[config.mk]
export PLATFORM = asap7
export DESIGN_NAME = spi_ram_arbiter
export DESIGN_NICKNAME = d
export VERILOG_FILES = /design/src/rtl/spi_ram_arbiter_pkg.sv /design/src/rtl/spi_ram_rr_grant.sv /design/src/rtl/spi_ram_arbiter.sv
export SDC_FILE = /design/constraint.sdc
export NUM_CORES = 1
export LEC_CHECK = 0
export BUFFER_PORTS_ARGS = -buffer_cell BUFx3_ASAP7_75t_R
export CORE_UTILIZATION = 28
export CORNER = BC
export CTS_CLUSTER_SIZE = 10
export DETAILED_ROUTE_END_ITERATION = 8
export PLACE_DENSITY = 0.47
export RECOVER_POWER = 50
export SYNTH_ARGS = -nofsm -noshare
export SYNTH_HDL_FRONTEND = slang
export SYNTH_SLANG_ARGS = --single-unit
[constraint.sdc]
# times in ps, capacitances in fF
create_clock -name clk -period 446 [get_ports clk]
set_input_delay 0 -clock clk [delete_from_list [all_inputs] [get_ports clk]]
set_output_delay 0 -clock clk [all_outputs]
set_load 1 [all_outputs]
[src/rtl/spi_ram_arbiter_pkg.sv]
// spi_ram_arbiter_pkg: shared widths, RAM command encodings and arbiter FSM states
package spi_ram_arbiter_pkg;
  localparam int MEM_WIDTH = 8;
  localparam int ADDR_SIZE = 8;
  localparam int TIMEOUT_CYC_DEF = 16;
  typedef enum logic [1:0] {
    WR_ADDR = 2'b00,
    WR_DATA = 2'b01,
    RD_ADDR = 2'b10,
    RD_DATA = 2'b11
  } spi_ram_cmd_e;
  typedef enum logic [2:0] {
    S_IDLE,
    S_ADDR,
    S_DATA,
    S_WAIT,
    S_RESP
  } arb_state_e;
endpackage

[src/rtl/spi_ram_rr_grant.sv]
// spi_ram_rr_grant: 2-way round-robin grant; ptr picks the winner only on contention
module spi_ram_rr_grant (
  input  logic [1:0] req,
  input  logic       ptr,
  input  logic       en,
  output logic [1:0] grant,
  output logic       next_ptr
);
  assign grant = !en ? 2'b00 : (&req) ? (ptr ? 2'b10 : 2'b01) : req;
  assign next_ptr = (|grant) ? grant[0] : ptr;
endmodule

[src/rtl/spi_ram_arbiter.sv]
// spi_ram_arbiter: round-robin front end serialising two requesters onto the SPI RAM command stream
// Optional SPI_RAM_ARB_TIMEOUT_EN adds rsp_err and a read-wait timeout of TIMEOUT_CYC cycles.
module spi_ram_arbiter
  import spi_ram_arbiter_pkg::*;
#(
  parameter int TIMEOUT_CYC = TIMEOUT_CYC_DEF
) (
  input  logic                   clk,
  input  logic                   rst_n,
  input  logic [1:0]             req_valid,
  input  logic [1:0]             req_we,
  input  logic [2*ADDR_SIZE-1:0] req_addr,
  input  logic [2*MEM_WIDTH-1:0] req_wdata,
  output logic [1:0]             req_ready,
  output logic [1:0]             rsp_valid,
  output logic [MEM_WIDTH-1:0]   rsp_rdata,
  output logic [MEM_WIDTH+1:0]   ram_din,
  output logic                   ram_rx_valid,
  input  logic [MEM_WIDTH-1:0]   ram_dout,
`ifdef SPI_RAM_ARB_TIMEOUT_EN
  output logic                   rsp_err,
`endif
  input  logic                   ram_tx_valid
);
  arb_state_e             r_state;
  logic                   r_ptr;
  logic                   r_g;
  logic                   r_we;
  logic [ADDR_SIZE-1:0]   r_addr;
  logic [MEM_WIDTH-1:0]   r_wdata;
  logic [MEM_WIDTH+1:0]   r_din;
  logic                   r_rx;
  logic [1:0]             r_rsp_valid;
  logic [MEM_WIDTH-1:0]   r_rdata;
  logic [1:0]             w_grant;
  logic                   w_next_ptr;
  logic                   w_en;
  logic                   w_gsel;
  logic                   w_we;
  logic [ADDR_SIZE-1:0]   w_addr;
  logic [MEM_WIDTH-1:0]   w_wdata;
  logic [1:0]             w_onehot;
`ifdef SPI_RAM_ARB_TIMEOUT_EN
  localparam int CW = $clog2(TIMEOUT_CYC + 1);
  logic [CW-1:0] r_cnt;
  logic          r_err;
  assign rsp_err = r_err;
`endif
  // Gate with rst_n so no accept pulse escapes while reset is held
  assign w_en = rst_n && (r_state == S_IDLE);
  spi_ram_rr_grant u_grant (
    .req      (req_valid),
    .ptr      (r_ptr),
    .en       (w_en),
    .grant    (w_grant),
    .next_ptr (w_next_ptr)
  );
  assign w_gsel   = w_grant[1];
  assign w_we     = req_we[w_gsel];
  assign w_addr   = w_gsel ? req_addr[ADDR_SIZE +: ADDR_SIZE] : req_addr[0 +: ADDR_SIZE];
  assign w_wdata  = w_gsel ? req_wdata[MEM_WIDTH +: MEM_WIDTH] : req_wdata[0 +: MEM_WIDTH];
  assign w_onehot = r_g ? 2'b10 : 2'b01;
  assign req_ready    = w_grant;
  assign rsp_valid    = r_rsp_valid;
  assign rsp_rdata    = r_rdata;
  assign ram_din      = r_din;
  assign ram_rx_valid = r_rx;
  always_ff @(posedge clk or negedge rst_n) begin
    if (!rst_n) begin
      r_state     <= S_IDLE;
      r_ptr       <= 1'b0;
      r_g         <= 1'b0;
      r_we        <= 1'b0;
      r_addr      <= '0;
      r_wdata     <= '0;
      r_din       <= '0;
      r_rx        <= 1'b0;
      r_rsp_valid <= 2'b00;
      r_rdata     <= '0;
`ifdef SPI_RAM_ARB_TIMEOUT_EN
      r_cnt       <= '0;
      r_err       <= 1'b0;
`endif
    end else begin
      case (r_state)
        S_IDLE: if (|w_grant) begin
          r_g     <= w_gsel;
          r_we    <= w_we;
          r_addr  <= w_addr;
          r_wdata <= w_wdata;
          r_ptr   <= w_next_ptr;
          r_din   <= {w_we ? WR_ADDR : RD_ADDR, w_addr};
          r_rx    <= 1'b1;
          r_state <= S_ADDR;
        end
        S_ADDR: begin
          r_din   <= {r_we ? WR_DATA : RD_DATA, r_we ? r_wdata : {MEM_WIDTH{1'b0}}};
          r_state <= S_DATA;
        end
        S_DATA: begin
          r_din       <= '0;
          r_rx        <= 1'b0;
          r_rsp_valid <= r_we ? w_onehot : 2'b00;
          r_state     <= r_we ? S_RESP : S_WAIT;
`ifdef SPI_RAM_ARB_TIMEOUT_EN
          r_cnt       <= '0;
`endif
        end
        S_WAIT: if (ram_tx_valid) begin
          r_rsp_valid <= w_onehot;
          r_rdata     <= ram_dout;
          r_state     <= S_RESP;
        end
`ifdef SPI_RAM_ARB_TIMEOUT_EN
        else if (r_cnt == CW'(TIMEOUT_CYC - 1)) begin
          r_rsp_valid <= w_onehot;
          r_err       <= 1'b1;
          r_state     <= S_RESP;
        end else r_cnt <= r_cnt + 1'b1;
`endif
        S_RESP: begin
          r_rsp_valid <= 2'b00;
          r_rdata     <= '0;
`ifdef SPI_RAM_ARB_TIMEOUT_EN
          r_err       <= 1'b0;
`endif
          r_state     <= S_IDLE;
        end
        default: r_state <= S_IDLE;
      endcase
    end
  end
endmodule

[asap7_excerpts/config.mk]
# Some lines of asap7/config.mk
# A value set with ?= is a default, which the design's own settings replace.
export DONT_USE_CELLS          = *x1p*_ASAP7* *xp*_ASAP7*
export DONT_USE_CELLS          += SDF* ICG*
export IO_PLACER_H             ?= M4
export IO_PLACER_V             ?= M5
export MIN_ROUTING_LAYER       ?= M2
export MIN_CLK_ROUTING_LAYER   ?= M4
export MAX_ROUTING_LAYER       ?= M7
[asap7_excerpts/tech.lef]
# Some lines of asap7/lef/asap7_tech_1x_201209.lef
LAYER M2
  TYPE ROUTING ;
  DIRECTION HORIZONTAL ;
  WIDTH 0.018 ;
  PITCH 0.045 0.036 ;
END M2
LAYER M3
  TYPE ROUTING ;
  DIRECTION VERTICAL ;
  PITCH 0.036 ;
  WIDTH 0.018 ;
END M3
LAYER M4
  TYPE ROUTING ;
  DIRECTION HORIZONTAL ;
  PITCH 0.048 ;
  WIDTH 0.024 ;
END M4
LAYER M5
  TYPE ROUTING ;
  DIRECTION VERTICAL ;
  PITCH 0.048 ;
  WIDTH 0.024 ;
END M5
LAYER M6
  TYPE ROUTING ;
  DIRECTION HORIZONTAL ;
  PITCH 0.064 ;
  WIDTH 0.032 ;
END M6
LAYER M7
  TYPE ROUTING ;
  DIRECTION VERTICAL ;
  PITCH 0.064 ;
  WIDTH 0.032 ;
  TYPE ROUTING ;
  DIRECTION VERTICAL ;
END M7
# Some lines of asap7/lef/asap7sc7p5t_28_R_1x_220121a.lef
SITE asap7sc7p5t
  CLASS CORE ;
  SIZE 0.054 BY 0.270 ;
END asap7sc7p5t
[asap7_excerpts/setRC.tcl]
# Some lines of asap7/setRC.tcl
# Resistance in kohm and capacitance in fF, per um of wire. Final timing uses extracted values instead.
set_layer_rc -layer M2 -resistance 4.62311E-02 -capacitance 1.84542E-01
set_layer_rc -layer M3 -resistance 3.63251E-02 -capacitance 1.53955E-01
set_layer_rc -layer M4 -resistance 2.03083E-02 -capacitance 1.89434E-01
set_layer_rc -layer M5 -resistance 1.93005E-02 -capacitance 1.71593E-01
set_layer_rc -layer M6 -resistance 1.18619E-02 -capacitance 1.76146E-01
set_layer_rc -layer M7 -resistance 1.25311E-02 -capacitance 1.47030E-01
set_wire_rc -signal -resistance 3.23151E-02 -capacitance 1.73323E-01
set_wire_rc -clock -resistance 5.13971E-02 -capacitance 1.44549E-01
[asap7_excerpts/cells.lib]
/* Excerpt of the cell library that the flow read, with its values unchanged. Cells: for some kinds
   of gate, the type with the most total area after synthesis of run 1. It also covers part of the
   worst setup path after synthesis of run 1. Some of that path's arcs have their delay table, with
   only the index points near the path's slews and loads. Of an arc's conditions, only those that
   set its delay on the path are kept. The other tables are samples, cut to their first index
   points. All files have the units and conditions of the first. Everything else is left out. */
/* asap7/lib/NLDM/asap7sc7p5t_AO_RVT_FF_nldm_211120.lib.gz */
library (asap7sc7p5t_AO_RVT_FF_nldm_211120) {
  delay_model : table_lookup;
  capacitive_load_unit (1,ff);
  leakage_power_unit : "1pW";
  time_unit : "1ps";
  voltage_unit : "1V";
  nom_temperature : 0;
  nom_voltage : 0.77;
  operating_conditions (PVT_0P77V_0C) {
    process : 1;
    temperature : 0;
    voltage : 0.77;
  }
  cell (AO21x1_ASAP7_75t_R) {
    area : 0.08748;
    leakage_power () {
      value : 82.0151;
    }
    pin (Y) {
      direction : output;
      function : "(A1 * A2) + (B)";
      max_capacitance : 46.08;
    }
    pin (A1) {
      direction : input;
      capacitance : 0.620008;
      rise_capacitance : 0.620008;
      fall_capacitance : 0.611597;
    }
    pin (A2) {
      direction : input;
      capacitance : 0.634173;
      rise_capacitance : 0.634173;
      fall_capacitance : 0.634001;
    }
    pin (B) {
      direction : input;
      capacitance : 0.634463;
      rise_capacitance : 0.626818;
      fall_capacitance : 0.634463;
    }
  }
}
/* asap7/lib/NLDM/asap7sc7p5t_INVBUF_RVT_FF_nldm_220122.lib.gz */
library (asap7sc7p5t_INVBUF_RVT_FF_nldm_211120) {
  lu_table_template (delay_template_7x7_x1) {
    variable_1 : input_net_transition;
    variable_2 : total_output_net_capacitance;
  }
  cell (BUFx4f_ASAP7_75t_R) {
    area : 0.11664;
    pin (Y) {
      direction : output;
      function : "A";
      max_capacitance : 184.32;
      timing () {
        related_pin : "A";
        timing_sense : positive_unate;
        timing_type : combinational;
        cell_rise (delay_template_7x7_x1) {
          index_1 ("10, 20");
          index_2 ("5.76, 11.52, 23.04");
          values ( \
            "16.171, 20.2855, 28.1012", \
            "18.815, 22.9114, 30.6994" \
          );
        }
      }
    }
    pin (A) {
      direction : input;
      capacitance : 1.08995;
      rise_capacitance : 1.08995;
      fall_capacitance : 1.08939;
    }
  }
  cell (BUFx6f_ASAP7_75t_R) {
    area : 0.1458;
    pin (Y) {
      direction : output;
      function : "A";
      max_capacitance : 184.32;
      timing () {
        related_pin : "A";
        timing_sense : positive_unate;
        timing_type : combinational;
        cell_fall (delay_template_7x7_x1) {
          index_1 ("40, 80");
          index_2 ("2.88, 5.76, 11.52, 23.04");
          values ( \
            "20.8547, 22.59, 25.426, 30.38", \
            "27.0463, 28.9333, 31.9833, 37.1106" \
          );
        }
      }
    }
    pin (A) {
      direction : input;
      capacitance : 1.33316;
      rise_capacitance : 1.33316;
      fall_capacitance : 1.32962;
    }
  }
  cell (INVx1_ASAP7_75t_R) {
    area : 0.04374;
    leakage_power () {
      value : 32.6162;
    }
    pin (Y) {
      direction : output;
      function : "!A";
      max_capacitance : 46.08;
    }
    pin (A) {
      direction : input;
      capacitance : 0.683716;
      rise_capacitance : 0.683678;
      fall_capacitance : 0.683716;
    }
  }
}
/* asap7/lib/NLDM/asap7sc7p5t_OA_RVT_FF_nldm_211120.lib.gz */
library (asap7sc7p5t_OA_RVT_FF_nldm_211120) {
  lu_table_template (delay_template_7x7_x1) {
    variable_1 : input_net_transition;
    variable_2 : total_output_net_capacitance;
  }
  cell (OA21x2_ASAP7_75t_R) {
    area : 0.10206;
    pin (Y) {
      direction : output;
      function : "(A1 * B) + (A2 * B)";
      max_capacitance : 92.16;
      timing () {
        related_pin : "B";
        timing_sense : positive_unate;
        timing_type : combinational;
        when : "(A1 * !A2)";
        cell_rise (delay_template_7x7_x1) {
          index_1 ("5, 10, 20");
          index_2 ("1.44, 2.88, 5.76");
          values ( \
            "16.2206, 18.7715, 23.1502", \
            "17.1387, 19.688, 24.067", \
            "18.9316, 21.4773, 25.8598" \
          );
        }
      }
    }
    pin (A1) {
      direction : input;
      capacitance : 0.618357;
      rise_capacitance : 0.61012;
      fall_capacitance : 0.618357;
    }
    pin (A2) {
      direction : input;
      capacitance : 0.64849;
      rise_capacitance : 0.64849;
      fall_capacitance : 0.648421;
    }
    pin (B) {
      direction : input;
      capacitance : 0.636321;
      rise_capacitance : 0.636321;
      fall_capacitance : 0.629252;
    }
  }
  cell (OA31x2_ASAP7_75t_R) {
    area : 0.2187;
    leakage_power () {
      value : 137.086;
    }
    pin (Y) {
      direction : output;
      function : "(A1 * B1) + (A2 * B1) + (A3 * B1)";
      max_capacitance : 92.16;
    }
    pin (A1) {
      direction : input;
      capacitance : 0.976859;
      rise_capacitance : 0.958731;
      fall_capacitance : 0.976859;
    }
    pin (A2) {
      direction : input;
      capacitance : 0.981166;
      rise_capacitance : 0.965254;
      fall_capacitance : 0.981166;
    }
    pin (A3) {
      direction : input;
      capacitance : 1.15869;
      rise_capacitance : 1.15869;
      fall_capacitance : 1.1571;
    }
    pin (B1) {
      direction : input;
      capacitance : 0.556164;
      rise_capacitance : 0.556164;
      fall_capacitance : 0.54864;
    }
  }
  cell (OAI21x1_ASAP7_75t_R) {
    area : 0.11664;
    pin (Y) {
      direction : output;
      function : "(!A1 * !A2) + (!B)";
      max_capacitance : 46.08;
      timing () {
        related_pin : "B";
        timing_sense : negative_unate;
        timing_type : combinational;
        when : "(!A1 * A2)";
        cell_fall (delay_template_7x7_x1) {
          index_1 ("10, 20, 40, 80");
          index_2 ("5.76, 11.52");
          values ( \
            "18.1639, 29.6751", \
            "21.1872, 32.652", \
            "26.8192, 38.8282", \
            "34.2527, 49.8587" \
          );
        }
      }
    }
    pin (A1) {
      direction : input;
      capacitance : 1.23921;
      rise_capacitance : 1.23921;
      fall_capacitance : 1.22492;
    }
    pin (A2) {
      direction : input;
      capacitance : 1.07892;
      rise_capacitance : 1.07761;
      fall_capacitance : 1.07892;
    }
    pin (B) {
      direction : input;
      capacitance : 1.37889;
      rise_capacitance : 1.37827;
      fall_capacitance : 1.37889;
    }
  }
}
/* asap7/lib/NLDM/asap7sc7p5t_SIMPLE_RVT_FF_nldm_211120.lib.gz */
library (asap7sc7p5t_SIMPLE_RVT_FF_nldm_250407) {
  lu_table_template (delay_template_7x7) {
    variable_1 : input_net_transition;
    variable_2 : total_output_net_capacitance;
  }
  cell (AND2x2_ASAP7_75t_R) {
    area : 0.08748;
    cell_leakage_power : 91.3895;
    leakage_power () {
      value : 91.3895;
    }
    pin (Y) {
      direction : output;
      function : "(A * B)";
      max_capacitance : 92.16;
    }
    pin (A) {
      direction : input;
      capacitance : 0.565527;
      rise_capacitance : 0.565527;
      fall_capacitance : 0.554236;
    }
    pin (B) {
      direction : input;
      capacitance : 0.577011;
      rise_capacitance : 0.576139;
      fall_capacitance : 0.577011;
    }
  }
  cell (AND4x2_ASAP7_75t_R) {
    area : 0.11664;
    pin (Y) {
      direction : output;
      function : "(A * B * C * D)";
      max_capacitance : 92.16;
      timing () {
        related_pin : "C";
        timing_sense : positive_unate;
        timing_type : combinational;
        cell_rise (delay_template_7x7) {
          index_1 ("5, 10, 20");
          index_2 ("2.88, 5.76, 11.52");
          values ( \
            "29.2532, 34.5815, 43.5585", \
            "30.035, 35.3594, 44.3391", \
            "31.4812, 36.802, 45.783" \
          );
        }
      }
    }
    pin (A) {
      direction : input;
      capacitance : 0.656848;
      rise_capacitance : 0.655768;
      fall_capacitance : 0.656848;
    }
    pin (B) {
      direction : input;
      capacitance : 0.613642;
      rise_capacitance : 0.613642;
      fall_capacitance : 0.602716;
    }
    pin (C) {
      direction : input;
      capacitance : 0.611367;
      rise_capacitance : 0.611367;
      fall_capacitance : 0.600087;
    }
    pin (D) {
      direction : input;
      capacitance : 0.629098;
      rise_capacitance : 0.629098;
      fall_capacitance : 0.616871;
    }
  }
  cell (NAND2x2_ASAP7_75t_R) {
    area : 0.1458;
    pin (Y) {
      direction : output;
      function : "(!A) + (!B)";
      max_capacitance : 92.16;
      timing () {
        related_pin : "B";
        timing_sense : negative_unate;
        timing_type : combinational;
        cell_rise (delay_template_7x7) {
          index_1 ("10, 20");
          index_2 ("1.44, 2.88");
          values ( \
            "7.92297, 10.0419", \
            "10.1703, 12.9648" \
          );
        }
      }
    }
    pin (A) {
      direction : input;
      capacitance : 2.09909;
      rise_capacitance : 2.09909;
      fall_capacitance : 2.03619;
    }
    pin (B) {
      direction : input;
      capacitance : 2.22176;
      rise_capacitance : 2.21795;
      fall_capacitance : 2.22176;
    }
  }
}
/* asap7/lib/NLDM/asap7sc7p5t_SEQ_RVT_FF_nldm_220123.lib */
library (asap7sc7p5t_SEQ_RVT_FF_nldm_220123) {
  lu_table_template (delay_template_7x7) {
    variable_1 : input_net_transition;
    variable_2 : total_output_net_capacitance;
  }
  power_lut_template (passive_power_template_7x1) {
    variable_1 : input_transition_time;
  }
  cell (DFFASRHQNx1_ASAP7_75t_R) {
    area : 0.37908;
    leakage_power () {
      value : 190.671;
    }
    pin (QN) {
      direction : output;
      function : "IQN";
      max_capacitance : 46.08;
      timing () {
        related_pin : "CLK";
        timing_sense : non_unate;
        timing_type : rising_edge;
        cell_rise (delay_template_7x7) {
          index_1 ("5, 10");
          index_2 ("0.72, 1.44, 2.88");
          values ( \
            "36.9439, 40.4758, 46.3054", \
            "38.459, 42.001, 47.8334" \
          );
        }
      }
    }
    pin (CLK) {
      direction : input;
      capacitance : 0.503152;
      rise_capacitance : 0.503152;
      fall_capacitance : 0.502958;
      internal_power () {
        when : "(!D * !RESETN * !SETN * !QN)";
        rise_power (passive_power_template_7x1) {
          index_1 ("5, 10");
          values ( \
            "0.3345, 0.32966" \
          );
        }
      }
    }
    pin (D) {
      direction : input;
      capacitance : 0.623429;
      rise_capacitance : 0.623429;
      fall_capacitance : 0.620511;
    }
    pin (RESETN) {
      direction : input;
      capacitance : 0.802909;
      rise_capacitance : 0.802909;
      fall_capacitance : 0.800303;
    }
    pin (SETN) {
      direction : input;
      capacitance : 1.16446;
      rise_capacitance : 1.16211;
      fall_capacitance : 1.16446;
    }
    ff (IQN,IQNN) {
      clear : "!SETN";
      clocked_on : "CLK";
      next_state : "!D";
      preset : "!RESETN";
    }
  }
}
Word level (Yosys, flattened, before mapping)
Index checks and enable logic that the tools add are counted.
- $lt $le $gt $ge: 1
- equal/unequal tests: 6
- muxes and demuxes: 24
- reduce and logical (&&, ||, !) cells: 14
- operator list (operator ; number):
    8-bit 2-to-1 mux ; 4
    10-bit case mux with 3 select lines ; 1
    2-bit 2-to-1 mux ; 8
    8-bit case mux with 2 select lines ; 1
    2-bit AND reduction ; 7
    3-bit case mux with 4 select lines ; 1
    10-bit 2-to-1 mux ; 1
    3-bit 2-to-1 mux ; 3
    3-bit by 2-bit == test with 1-bit output, second input constant ; 2
    2-bit case mux with 3 select lines ; 1
    3-bit nonzero test ; 2
    2-bit nonzero test ; 2
    3-bit by 1-bit == test with 1-bit output, second input constant ; 1
    3-bit == test, second input constant ; 1
    3-bit logical NOT ; 1
    1-bit 2-to-1 mux ; 3
    1-bit by 2-bit < comparator with 1-bit output, second input constant ; 1
    2-bit by 1-bit inequality test with 1-bit output, second input constant ; 1
    2-bit inequality test, second input constant ; 1
    1-bit case mux with 2 select lines ; 1
    2-bit OR reduction ; 1
    1-bit logical AND ; 1
- register bits: 35
- output and inout port bits: 23

Longest topological paths before layout
Gate-level depths: netlist of run 1.
- depth after elaboration: 8
- gate-level depth with buffers: 6

Modules after synthesis
Synthesis of run 1 repeated with hierarchy kept, for this count alone.
- cells, all modules: 212
- area total of the unflattened synthesis: 28.708 sq um
- modules (own cells, without submodules) (module ; times used ; cells each ; area an instance (sq um) ; sequential area each (sq um)):
    spi_ram_arbiter ; 1 ; 205 ; 28.066 ; 13.268
    spi_ram_rr_grant ; 1 ; 7 ; 0.642 ; 0.000

Worst setup path after synthesis of run 1
Ideal clock, no wire load.
- path kind: flip-flop to flip-flop
- start: reg r_state[1]
- end: reg r_we
- data arrival time: 168.3 ps
- data required time: 431.3 ps
- setup slack: 263.0 ps
- stages on the path, launching flop included: 7
- clock period less this slack: 183.0 ps
- cells stage by stage: DFFASRHQNx1 > BUFx4f > AND4x2 > OAI21x1 > BUFx6f > NAND2x2 > OA21x2
- cells in the longest elaborated chain, start to end: 5
- RTL lines (what ; line ; text):
    from (decl) ; spi_ram_arbiter.sv:25 ; arb_state_e r_state;
    from (signal assigned) ; spi_ram_arbiter.sv:104 ; r_state <= r_we ? S_RESP : S_WAIT;
    3-bit logical NOT * ; spi_ram_arbiter.sv:50, spi_ram_arbiter.sv:85 ;
    1-bit logical AND ; spi_ram_arbiter.sv:50 ; assign w_en = rst_n && (r_state == S_IDLE);
    2-bit 2-to-1 mux ; spi_ram_rr_grant.sv:9 ; assign grant = !en ? 2'b00 : (&req) ? (ptr ? 2'b10 : 2'b01) : req;
    1-bit 2-to-1 mux (implied by the code) / 2-bit OR reduction (equally long branches) ; spi_ram_arbiter.sv:59, spi_ram_arbiter.sv:86 ;
    1-bit 2-to-1 mux (implied by the code) / 2-bit AND reduction (equally long branches) ; -- ;
    to (signal assigned) ; spi_ram_arbiter.sv:88 ; r_we <= w_we;
    to (decl) ; spi_ram_arbiter.sv:28 ; logic r_we;
Mark *: on every way between the ends. The rest lies on a longest branch, timed or not. The select of a mux whose other input is x is not followed.
A chain may end at the register's enable or synchronous reset.

Final worst setup path of run 1
- start: reg r_state[0]
- end: reg r_wdata[7]
- cells in the longest elaborated chain, start to end: 5
- RTL lines (what ; line ; text):
    3-bit logical NOT * ; spi_ram_arbiter.sv:50, spi_ram_arbiter.sv:85 ;
    1-bit logical AND ; spi_ram_arbiter.sv:50 ;
    2-bit 2-to-1 mux ; spi_ram_rr_grant.sv:9 ;
    2-bit OR reduction ; spi_ram_arbiter.sv:86 ; S_IDLE: if (|w_grant) begin
    2-bit AND reduction (no line) ; -- ;
    to (signal assigned) ; spi_ram_arbiter.sv:90 ; r_wdata <= w_wdata;
    to (decl) ; spi_ram_arbiter.sv:30 ; logic [MEM_WIDTH-1:0] r_wdata;
Mark *: on every way between the ends. The rest lies on a longest branch, timed or not.

Cells and area after synthesis of run 1, for the excerpt's cell types
- instances and area (cell ; number ; area (sq um)):
    DFFASRHQNx1 ; 35 ; 13.268
    AND2x2 ; 21 ; 1.837
    OA31x2 ; 8 ; 1.750
    AO21x1 ; 17 ; 1.487
    INVx1 ; 28 ; 1.225
    OA21x2 ; 10 ; 1.021
    OAI21x1 ; 3 ; 0.350
    BUFx4f ; 2 ; 0.233
    BUFx6f ; 1 ; 0.146
    NAND2x2 ; 1 ; 0.146
    AND4x2 ; 1 ; 0.117
    other types (16) ; 68 ; 6.969
    all cells ; 195 ; 28.548

Cell delays on the worst setup path before layout of run 1
Ideal clock, no wire load.
- path kind: flip-flop to flip-flop
- clock arrival at the launching flip-flop: 0.0 ps
- arcs (cell ; timing arc ; edges ; slew at the input (ps) ; fanout ; output load (fF) ; arc delay (ps) ; arrival at the output (ps)):
    DFFASRHQNx1 ; CLK->QN ; rise->rise ; 0.0 ; 1 ; 1.09 ; 37.2 ; 37.2
    BUFx4f ; A->Y ; rise->rise ; 16.0 ; 7 ; 5.78 ; 17.8 ; 55.0
    AND4x2 ; C->Y ; rise->rise ; 12.0 ; 5 ; 4.42 ; 33.2 ; 88.2
    OAI21x1 ; B->Y ; rise->fall ; 21.3 ; 9 ; 9.97 ; 30.0 ; 118.2
    BUFx6f ; A->Y ; fall->fall ; 49.2 ; 10 ; 10.65 ; 26.5 ; 144.7
    NAND2x2 ; B->Y ; fall->rise ; 13.8 ; 1 ; 0.64 ; 7.5 ; 152.1
    OA21x2 ; B->Y ; rise->rise ; 13.0 ; 1 ; 0.62 ; 16.2 ; 168.3
- data arrival time: 168.3 ps
- data required time: 431.3 ps
- setup slack: 263.0 ps

==> results of run 1 <==
power groups by stage:
stage	Combinational [mW]	Clock (mW)	Sequential (mW)
after floorplan	0.242	0	0.213
after global placement	0.289	0	0.230
after detailed placement	0.290	0	0.229
after CTS	0.333	0.0861	0.226
after global routing	0.343	0.0887	0.229
final	0.327	0.0847	0.225
sequential cells by signal (all words and copies together), names as in the netlist:
register,flops
r_ptr,1
r_g,1
rsp_valid,2
ram_rx_valid,1
rsp_rdata,8
r_state,3
r_wdata,8
r_we,1
ram_din,10
synthesized netlist by cell type (2+ instances only):
| cell | n |
|---|---|
| AOI21x1 | 3 |
| OAI22x1 | 8 |
| NAND2x1 | 13 |
| AO32x1 | 12 |
| DFFASRHQNx1 | 35 |
| INVx1 | 28 |
| AND4x1 | 8 |
| OA21x2 | 10 |
| AND2x2 | 21 |
| OA31x2 | 8 |
| AO21x1 | 17 |
| BUFx2 | 11 |
| OR3x1 | 4 |
| OAI21x1 | 3 |
| BUFx4f | 2 |
cell usage in the layout, fill, tap and decap left out, types with 8 or more instances in the layout:
cell / synthesis / layout
DFFASRHQNx1: 35 / 35
OAI22x1: 8 / 8
AND2x2: 21 / 21
AO21x1: 17 / 17
BUFx3: 1 / 57
NAND2x1: 13 / 13
INVx1: 28 / 28
AND4x1: 8 / 8
BUFx2: 11 / 107
AO32x1: 12 / 12
TIEHIx1: 1 / 35
OA21x2: 10 / 10
OA31x2: 8 / 8
cells by family after synthesis:
family	after synthesis
AO/OA/AOI/OAI	63
AND/OR/NAND/NOR	51
buffers and inverters	44
flip-flops	35
XOR/XNOR	1
other	1
area by class of cell:
type                       instances  area, µm²
clock buffer                       7      0.773
clock inverter                     1     0.0729
fill                             576       56.1
inverter                          29       1.28
multi-input combinational        115       12.7
sequential                        35       13.3
tap                               74       2.16
tie                               35       1.53
timing repair buffer             159       12.4
metal layers:
metal	vias to the layer above	GRT usage, %	routed length (µm)
M7	-	0	0
M4	55	1.78	51
M6	0	0	0
M5	0	2.74	45
M2	1305	12.0	267
M1	1003	-	-
M3	126	12.3	344
final timing paths:
check                                            start                       end  cells past startpoint
worst min register to register  ram_din[8]$_DFFE_PN0P_    ram_din[8]$_DFFE_PN0P_                      1
max in group asynchronous                        rst_n  rsp_rdata[1]$_DFFE_PN0P_                      3
worst max-delay path            r_state[0]$_DFFE_PN0P_    r_wdata[7]$_DFFE_PN0P_                      6
worst max register to register  r_state[0]$_DFFE_PN0P_    r_wdata[7]$_DFFE_PN0P_                      6
worst min-delay path                      req_addr[11]    ram_din[3]$_DFFE_PN0P_                      5
min in group asynchronous                        rst_n    ram_din[5]$_DFFE_PN0P_                      3
worst min-delay path, stage by stage:
cell    delay [ps]
BUFx3           10
AND4x1          10
AO21x1          12
BUFx2           12
AO21x1          13
through the flow:
stage	area [µm²]	hold WS [ps]	setup slack [ps]	power, mW
finish	44.2	4.04	162	0.637
global route	44.2	2.65	149	0.661
CTS	44.4	3.44	166	0.645
detailed placement	37.0	13.8	183	0.519
global placement	37.0	13.9	185	0.518
floorplan	30.0	-16.9	263	0.455
==> results.toml, run 1 <==
[outcome]
outcome = "finished, final reports clean"

[yosys]
synth-simple-area-share_pct = 16.6
syn_inst = 195
yosysSeqAreaShare_pct = 46.5
synth_fa_ha_area_share_pct = 0
synth-compound-area-share_pct = 27.3
async_reset_ff_share_pct = 100
ys.flop_type = "DFFASRHQNx1"
yosysTopAreaCellShare_pct = 46.5
synth-xor-area-share_pct = 0.562
synth_comb_area_leader = "compound AO/OA/AOI/OAI gates"
yosysWarnings = 1
synth_cell_types = 27
synth_area_leaders = "DFFASRHQNx1 46%, AND2x2 6.4%, OA31x2 6.1%"
syn_area_um2 = 28.5
synth_area_leader_cell = "DFFASRHQNx1"
avgSynthCellArea_um2 = 0.146
ys_ff_latch = 35

[clock_tree]
ctsHtreeMaxLevel = 2
numCtsBuffers = 5
path_clk_slew_ps = 26
cts_tree = "done"
cts-resized-gates = 0
cts_root_buffer = "BUFx2"
cts_hold_buf = 90
clock_path_buffers = 2
cts_sinks = 35
clk_latency_ps = 39
cts_setup_buffers = 0

[sta]
skew_ps = 3.92
clock.fmax_mhz = 3520
setup_viol = 0
slew_headroom_pct = 57.0
min_period_over_period_pct = 63.7
rsz0062_at_grt = "false"
layout_min_cycle_time_ps = 284
tns_ps = 0
worst_pin_slew_ps = 138
finalHoldViolCount = 0
report.final.slew_viol_count = 0

[routing]
postRouteWirelength_um = 708
route.detailed.drc = 0
vias_per_cell = 5.47
wl_per_cell_um = 1.56
drtAntennaViolNets = 0
routed-via-count = 2489
drt_iter0_drc = 42
dr.pass1.iters = 4

[global_route]
first_global_vias = 2538
grt.total_usage_pct = 5.91
grt_max_degree = 36
grt_overflow = 0
grt_pass1_wl_um = 1120

[power]
pwr-share-comb_pct = 51.3
intPower_mw = 0.404
p_sw_mw = 0.233
vdd_drop_max_mv = 3.34
swShare_pct = 36.5
p_seq_share_pct = 35.4
leakagePower_nw = 21.7
power_density_mw_per_mm2 = 14400
clockPowerShare_pct = 13.3

[cells_and_area]
utilization_pct = 44.0
syn2layout_area_growth_pct = 54.8
fin_cells = 455
nNetsFinal = 427
antennaDiodeCount = 0
layout-drive-gt1-share_pct = 55.6

[setup_path]
crit_path_top_delay_cell = "DFFASRHQNx1"
reg2reg_slack_ps = 162
path_cells = "AND4x2 > NAND3x1 > INVx2 > AND2x2 > OA31x2 > BUFx2"
slowest_delay_ps = 75
cp-start-kind = "flop"
path_max_fanout = 21
crit_family = "simple AND/OR/NAND/NOR gates"
arrival_ps = 310
worst_setup_path_end_kind = "flop"
critPathRequiredTime_ps = 471
critPathBufInv = 2
crit_type = "flop to flop"

[floorplan]
die_width_um = 12.1
coreArea_um2 = 100
die_h_um = 12.1
dieArea_um2 = 146
initial_core_util_pct = 28.5
row_count = 37
num_io_pins = 70

[hold_path]
hold_path.class = "input pin to flop"

[flow_run]
cap_violations = 0

[place]
hpwl_um = 493
portBuffers = 69
routabilityCongestion = 0.524
dp_cells = 357
Note: power is estimated with default switching activity, not from simulation.
==> inputs of run 2 (changes only) <==
ABC_AREA = 1   (was default)
PLACE_DENSITY = 0.48   (was 0.47)
clock period = 240 ps   (was 446 ps; I/O delays follow)
==> run 2 against run 1 <==
Effect of this change:
- utilization rose by 0.98 points
- critical path depth rose by 3
- flip-flop and latch count did not move
- synthesized cell count rose by 21%
- routed wire length rose by 0.85%
- fmax rose by 26%
- cell count rose by 14%
- clock power rose by 72%
- power rose to 2.6 times the previous value
==> results.toml, run 2 <==
[outcome]
outcome = "finished, final reports clean"

[sta]
skew_ps = 3.28
rsz0062_at_grt = "false"
setup_viol = 0
tns_ps = 0
finalHoldViolCount = 0
timing.hold.ws_ps = 3.86
slew_headroom_pct = 63.9
min_period_over_period_pct = 93.6
layout_min_cycle_time_ps = 225
clock.fmax_mhz = 4450
worst_pin_slew_ps = 115
report.final.slew_viol_count = 0

[clock_tree]
cts_tree = "done"
cts_sinks = 35
numCtsBuffers = 5
clock_path_buffers = 2
cts_setup_buffers = 0
path_clk_slew_ps = 27
cts_root_buffer = "BUFx2"
clk_latency_ps = 39
ctsHtreeMaxLevel = 2

[routing]
drt_iter0_drc = 36
wl_per_cell_um = 1.38
dr.pass1.iters = 3
routed-via-count = 2657
vias_per_cell = 5.12
route.detailed.drc = 0
drtAntennaViolNets = 0
postRouteWirelength_um = 714

[global_route]
grt_pass1_wl_um = 1170
grt_max_degree = 36
top_usage_layer = "M2"
m2_usage_pct = 12.4
first_global_vias = 2713
grt.total_usage_pct = 5.92
m4_usage_pct = 2.11
grt_overflow = 0
grtUsagem3_pct = 11.7

[yosys]
synth_comb_area_leader = "compound AO/OA/AOI/OAI gates"
post-synth-top-count-cell = "INVx1"
syn_inst = 236
synth_cell_types = 26
synth-compound-area-share_pct = 28.8
syn_area_um2 = 31.0
synth_area_leader_cell = "DFFASRHQNx1"
ys_top_cells_by_count = "54 x INVx1, 36 x AOI21x1, 35 x DFFASRHQNx1"
yosysWarnings = 1
synth-simple-area-share_pct = 18.7
synth_area_leaders = "DFFASRHQNx1 43%, AOI21x1 14%, INVx1 7.6%"
async_reset_ff_share_pct = 100
avgSynthCellArea_um2 = 0.131
ys_ff_latch = 35
ys.flop_type = "DFFASRHQNx1"
synth-xor-area-share_pct = 0
yosysTopAreaCellShare_pct = 42.8
yosysSeqAreaShare_pct = 42.8
synth_fa_ha_area_share_pct = 0

[power]
clockPowerShare_pct = 8.9
leakagePower_nw = 23.9
p_total_mw = 1.64
power_density_mw_per_mm2 = 33800
pwr-share-comb_pct = 63.5
p_sw_mw = 0.663
swShare_pct = 40.5
vdd_drop_max_mv = 7.74
intPower_mw = 0.973
p_seq_share_pct = 27.6

[floorplan]
die_h_um = 12.5
initial_core_util_pct = 28.9
die_width_um = 12.5
num_io_pins = 70
coreArea_um2 = 107
dieArea_um2 = 157
row_count = 38

[setup_path]
cp-start-kind = "flop"
worst_setup_path_end_kind = "flop"
path_max_fanout = 16
arrival_ps = 251
crit_type = "flop to flop"
critPathRequiredTime_ps = 266
reg2reg_from = "r_state[1]$_DFFE_PN0P_"
crit_start = "r_state[1]$_DFFE_PN0P_"

[hold_path]
hold_path.class = "input pin to flop"
min_from = "req_we[1]"

[flow_run]
cap_violations = 0

[cells_and_area]
layout-drive-gt1-share_pct = 47.4
nNetsFinal = 489
layout_commonest_cell = "BUFx2"
antennaDiodeCount = 0
fin_cells = 519
largest_reg_flops = 10
final_cell_mix = "111 x BUFx2, 64 x BUFx3, 53 x INVx1"
seq_area_um2 = 13.3
fill_cells = 613
syn2layout_area_growth_pct = 56.0
multiInputGateArea_um2 = 14.7

[place]
portBuffers = 69
dp_cells = 414
hpwl_um = 529
routabilityCongestion = 0.524
-- run 2: cells by family (layout without fill, tap and decap cells) --
| kind of cell | after synthesis | count (layout) |
|---|---|---|
| other | 1 | 35 |
| AND/OR/NAND/NOR | 59 | 59 |
| buffers and inverters | 61 | 234 |
| flip-flops | 35 | 35 |
| AO/OA/AOI/OAI | 80 | 80 |
-- run 2: final cells by class --
class                           instances  share of cell area, %
Timing Repair Buffer                  170                   27.5
Inverter                               56                   5.24
Sequential cell                        35                   27.4
Tie cell                               35                   3.16
Multi-Input combinational cell        139                   30.4
Tap cell                               76                   4.58
Clock inverter                          1                  0.181
Clock buffer                            7                   1.48
-- run 2: power groups by stage --
stage          sequential [mW]  clock (mW)  combinational (mW)
6_report                 0.451       0.146                1.04
5_1_grt                  0.459       0.156                1.10
4_1_cts                  0.452       0.150                1.06
3_5_place_dp             0.459           0               0.861
3_3_place_gp             0.459           0               0.858
2_1_floorplan            0.452           0               0.665
-- run 2: path summary, 6_finish.rpt --
check	end	slack, ps	cells after the start
worst max-delay path	ram_din[3]$_DFFE_PN0P_	15	9
worst min-delay path	r_we$_DFFE_PN0P_	4	5
worst max register to register	ram_din[3]$_DFFE_PN0P_	15	9
worst min register to register	ram_din[8]$_DFFE_PN0P_	38	1
max in group asynchronous	rsp_valid[0]$_DFFE_PN0P_	199	4
min in group asynchronous	r_wdata[3]$_DFFE_PN0P_	15	4
-- run 2: timing repair --
item / 4_1_cts / 5_1_grt
hold endpoints to repair: 64 / 0
setup endpoints to repair: 0 / 3
hold buffers: 97 / 0
gates resized for setup: 0 / 1
-- run 2: critical path, stage by stage (launching register included) --
cell and delay [ps]:
DFFASRHQNx1 66, INVx4 17, NOR3x2 23, NAND2x2 18
INVx3 20, NAND2x1 16, AOI21x1 9, BUFx2 15
AOI21x1 8, BUFx2 14
-- run 2: stage by stage --
stage | util (%) | cell area, µm² | setup WS (ps)
global placement | 37.8 | 40.6 | 37.3
finish | 45.0 | 48.4 | 15.3
global route | 45.0 | 48.4 | 5.25
floorplan | - | 32.5 | 45.9
detailed placement | 37.8 | 40.6 | 32.8
CTS | 45.1 | 48.5 | 4.27
-- run 2: routing by layer --
| metal | routed length (µm) | vias to the layer above | share of wire, % |
|---|---|---|---|
| M7 | 0 | - | 0 |
| M6 | 0 | 0 | 0 |
| M5 | 52 | 2 | 7.3 |
| M4 | 54 | 46 | 7.6 |
| M3 | 343 | 112 | 48 |
| M2 | 264 | 1377 | 37 |
| M1 | - | 1120 | - |
==> inputs of run 3 (changes only) <==
CORE_MARGIN = 1.2   (was default)
CORE_UTILIZATION = 48   (was 28)
PLACE_DENSITY = 0.75   (was 0.48)
SLEW_MARGIN = 20   (was default)
==> run 3 against run 2 <==
Effect of this change:
- die area decreased by 31%
- cell area decreased by 2.0%
- non-clock buffer count decreased by 1
- register-to-register slack got worse by 4 ps
- sequential power about the same
- critical path depth unchanged
- clock skew decreased by 0.11 ps
- via count increased by 3.1%
- flip-flop and latch count unchanged
==> results.toml, run 3 (synthesis results as in run 2) <==
[routing]
wl_m4_um = 64
wl_m3_um = 348
wl_m2_um = 264
postRouteWirelength_um = 714
drtAntennaViolNets = 0
drt_iter0_drc = 60
wl_per_cell_um = 1.43
routed-via-count = 2739
dr.pass1.iters = 4
route.detailed.drc = 0
topRoutingLayerUsed = "M5"
vias_per_cell = 5.50

[cells_and_area]
largest_reg_flops = 10
final_cell_mix = "111 x BUFx2, 64 x BUFx3, 53 x INVx1"
antennaDiodeCount = 0
syn2layout_area_growth_pct = 52.9
layout-drive-gt1-share_pct = 47.0
nNetsFinal = 488
layout_commonest_cell = "BUFx2"

[hold_path]
whs_path_depth = 6
min_to = "ram_din[7]$_DFFE_PN0P_"
hold_path.class = "input pin to flop"
min_from = "req_addr[7]"

[setup_path]
critPathRequiredTime_ps = 264
cp-start-kind = "flop"
arrival_ps = 252
path_max_fanout = 16
worst_setup_path_end_kind = "flop"
crit_type = "flop to flop"
reg2reg_slack_ps = 12
reg2reg_depth = 9
reg2reg_from = "r_state[1]$_DFFE_PN0P_"
reg2reg_to = "ram_din[0]$_DFFE_PN0P_"

[global_route]
grt_max_degree = 36
grt.total_usage_pct = 8.28
grt_pass1_wl_um = 1190
grt_overflow = 0
first_global_vias = 2658

[clock_tree]
cts_tree = "done"
clock_path_buffers = 2
cts_setup_buffers = 0
numCtsBuffers = 5
clk_latency_ps = 37
ctsHtreeMaxLevel = 2
cts_sinks = 35
cts_root_buffer = "BUFx2"
path_clk_slew_ps = 22

[power]
leakagePower_nw = 23.5
p_total_mw = 1.59
vdd_drop_max_mv = 7.53
power_density_mw_per_mm2 = 33500

[floorplan]
die_h_um = 10.4
initial_core_util_pct = 49.6
row_count = 29
die_width_um = 10.4
dieArea_um2 = 109
num_io_pins = 70
coreArea_um2 = 62.6

[sta]
layout_min_cycle_time_ps = 228
slew_headroom_pct = 64.2
report.final.slew_viol_count = 0
clock.fmax_mhz = 4380
min_period_over_period_pct = 95.1
tns_ps = 0
rsz0062_at_grt = "false"
worst_pin_slew_ps = 115
skew_ps = 3.18
setup_viol = 0
finalHoldViolCount = 0

[outcome]
outcome = "finished, final reports clean"

[place]
routabilityCongestion = 0.527
portBuffers = 69
hpwl_um = 488

[flow_run]
cap_violations = 0
[run 3: changes by cell type in the layout (fill, tap and decap cells not counted), sizes merged]
cell,previous run,this run
INV,57,56
BUF,177,175
[run 3: layout make-up]
type / count / area (µm²)
clock buffer: 6 / 0.437
sequential: 35 / 13.3
tie: 35 / 1.53
fill: 322 / 15.1
multi-input combinational: 139 / 14.7
timing repair buffer: 169 / 13.3
tap: 58 / 1.69
inverter: 56 / 2.54
[run 3: power breakdown]
part           total [mW]  internal [mW]  switching (mW)  leakage, nW
registers           0.451          0.384          0.0665         4.00
clock network      0.0989         0.0335          0.0654        0.261
logic                1.04          0.515           0.525         19.2
total                1.59          0.933           0.657         23.5
[run 3: worst max path at each step]
stage	from	to	cells past startpoint
finish	r_state[1]$_DFFE_PN0P_	ram_din[0]$_DFFE_PN0P_	9
global route	r_state[2]$_DFFE_PN0P_	ram_din[2]$_DFFE_PN0P_	9
CTS	r_state[2]$_DFFE_PN0P_	ram_din[2]$_DFFE_PN0P_	9
floorplan	r_state[1]$_DFFE_PN0P_	ram_din[8]$_DFFE_PN0P_	6
detailed placement	r_state[2]$_DFFE_PN0P_	ram_din[9]$_DFFE_PN0P_	7
global placement	r_state[2]$_DFFE_PN0P_	ram_din[2]$_DFFE_PN0P_	7
[run 3: metal layers]
| layer | vias to the layer above | GRT usage (%) |
|---|---|---|
| M2 | 1416 | 18.5 |
| M7 | - | 0 |
| M6 | 0 | 0 |
| M3 | 174 | 16.5 |
| M1 | 1116 | - |
| M5 | 0 | 3.32 |
| M4 | 33 | 2.10 |
[run 3: per-stage QoR]
| step | hold slack, ps | std cells | util [%] | worst slack (ps) | area [µm²] |
|---|---|---|---|---|---|
| after floorplan | -16.9 | 270 | - | 45.9 | 32.5 |
| after global placement | 14.6 | 396 | 64.1 | 39.4 | 40.1 |
| after detailed placement | 14.8 | 396 | 64.1 | 34.2 | 40.1 |
| after CTS | 0.989 | 498 | 76.0 | 5.52 | 47.5 |
| after global routing | 0.952 | 498 | 75.8 | 3.53 | 47.4 |
| final | 0.123 | 498 | 75.8 | 11.7 | 47.4 |
[run 3: what timing repair did]
action / in CTS / in global routing
gates resized for setup: 0 / 1
hold buffers: 96 / 0
endpoints found under the hold margin: 64 / 0
endpoints found under the setup margin: 0 / 3
[run 3: critical path, cell delays in order, from the launching register on]
cell,delay (ps)
DFFASRHQNx1,64
INVx4,17
NOR3x2,23
NAND2x2,20
INVx3,19
NAND2x1,16
AOI21x1,9
BUFx2,15
AOI21x1,8
BUFx2,14
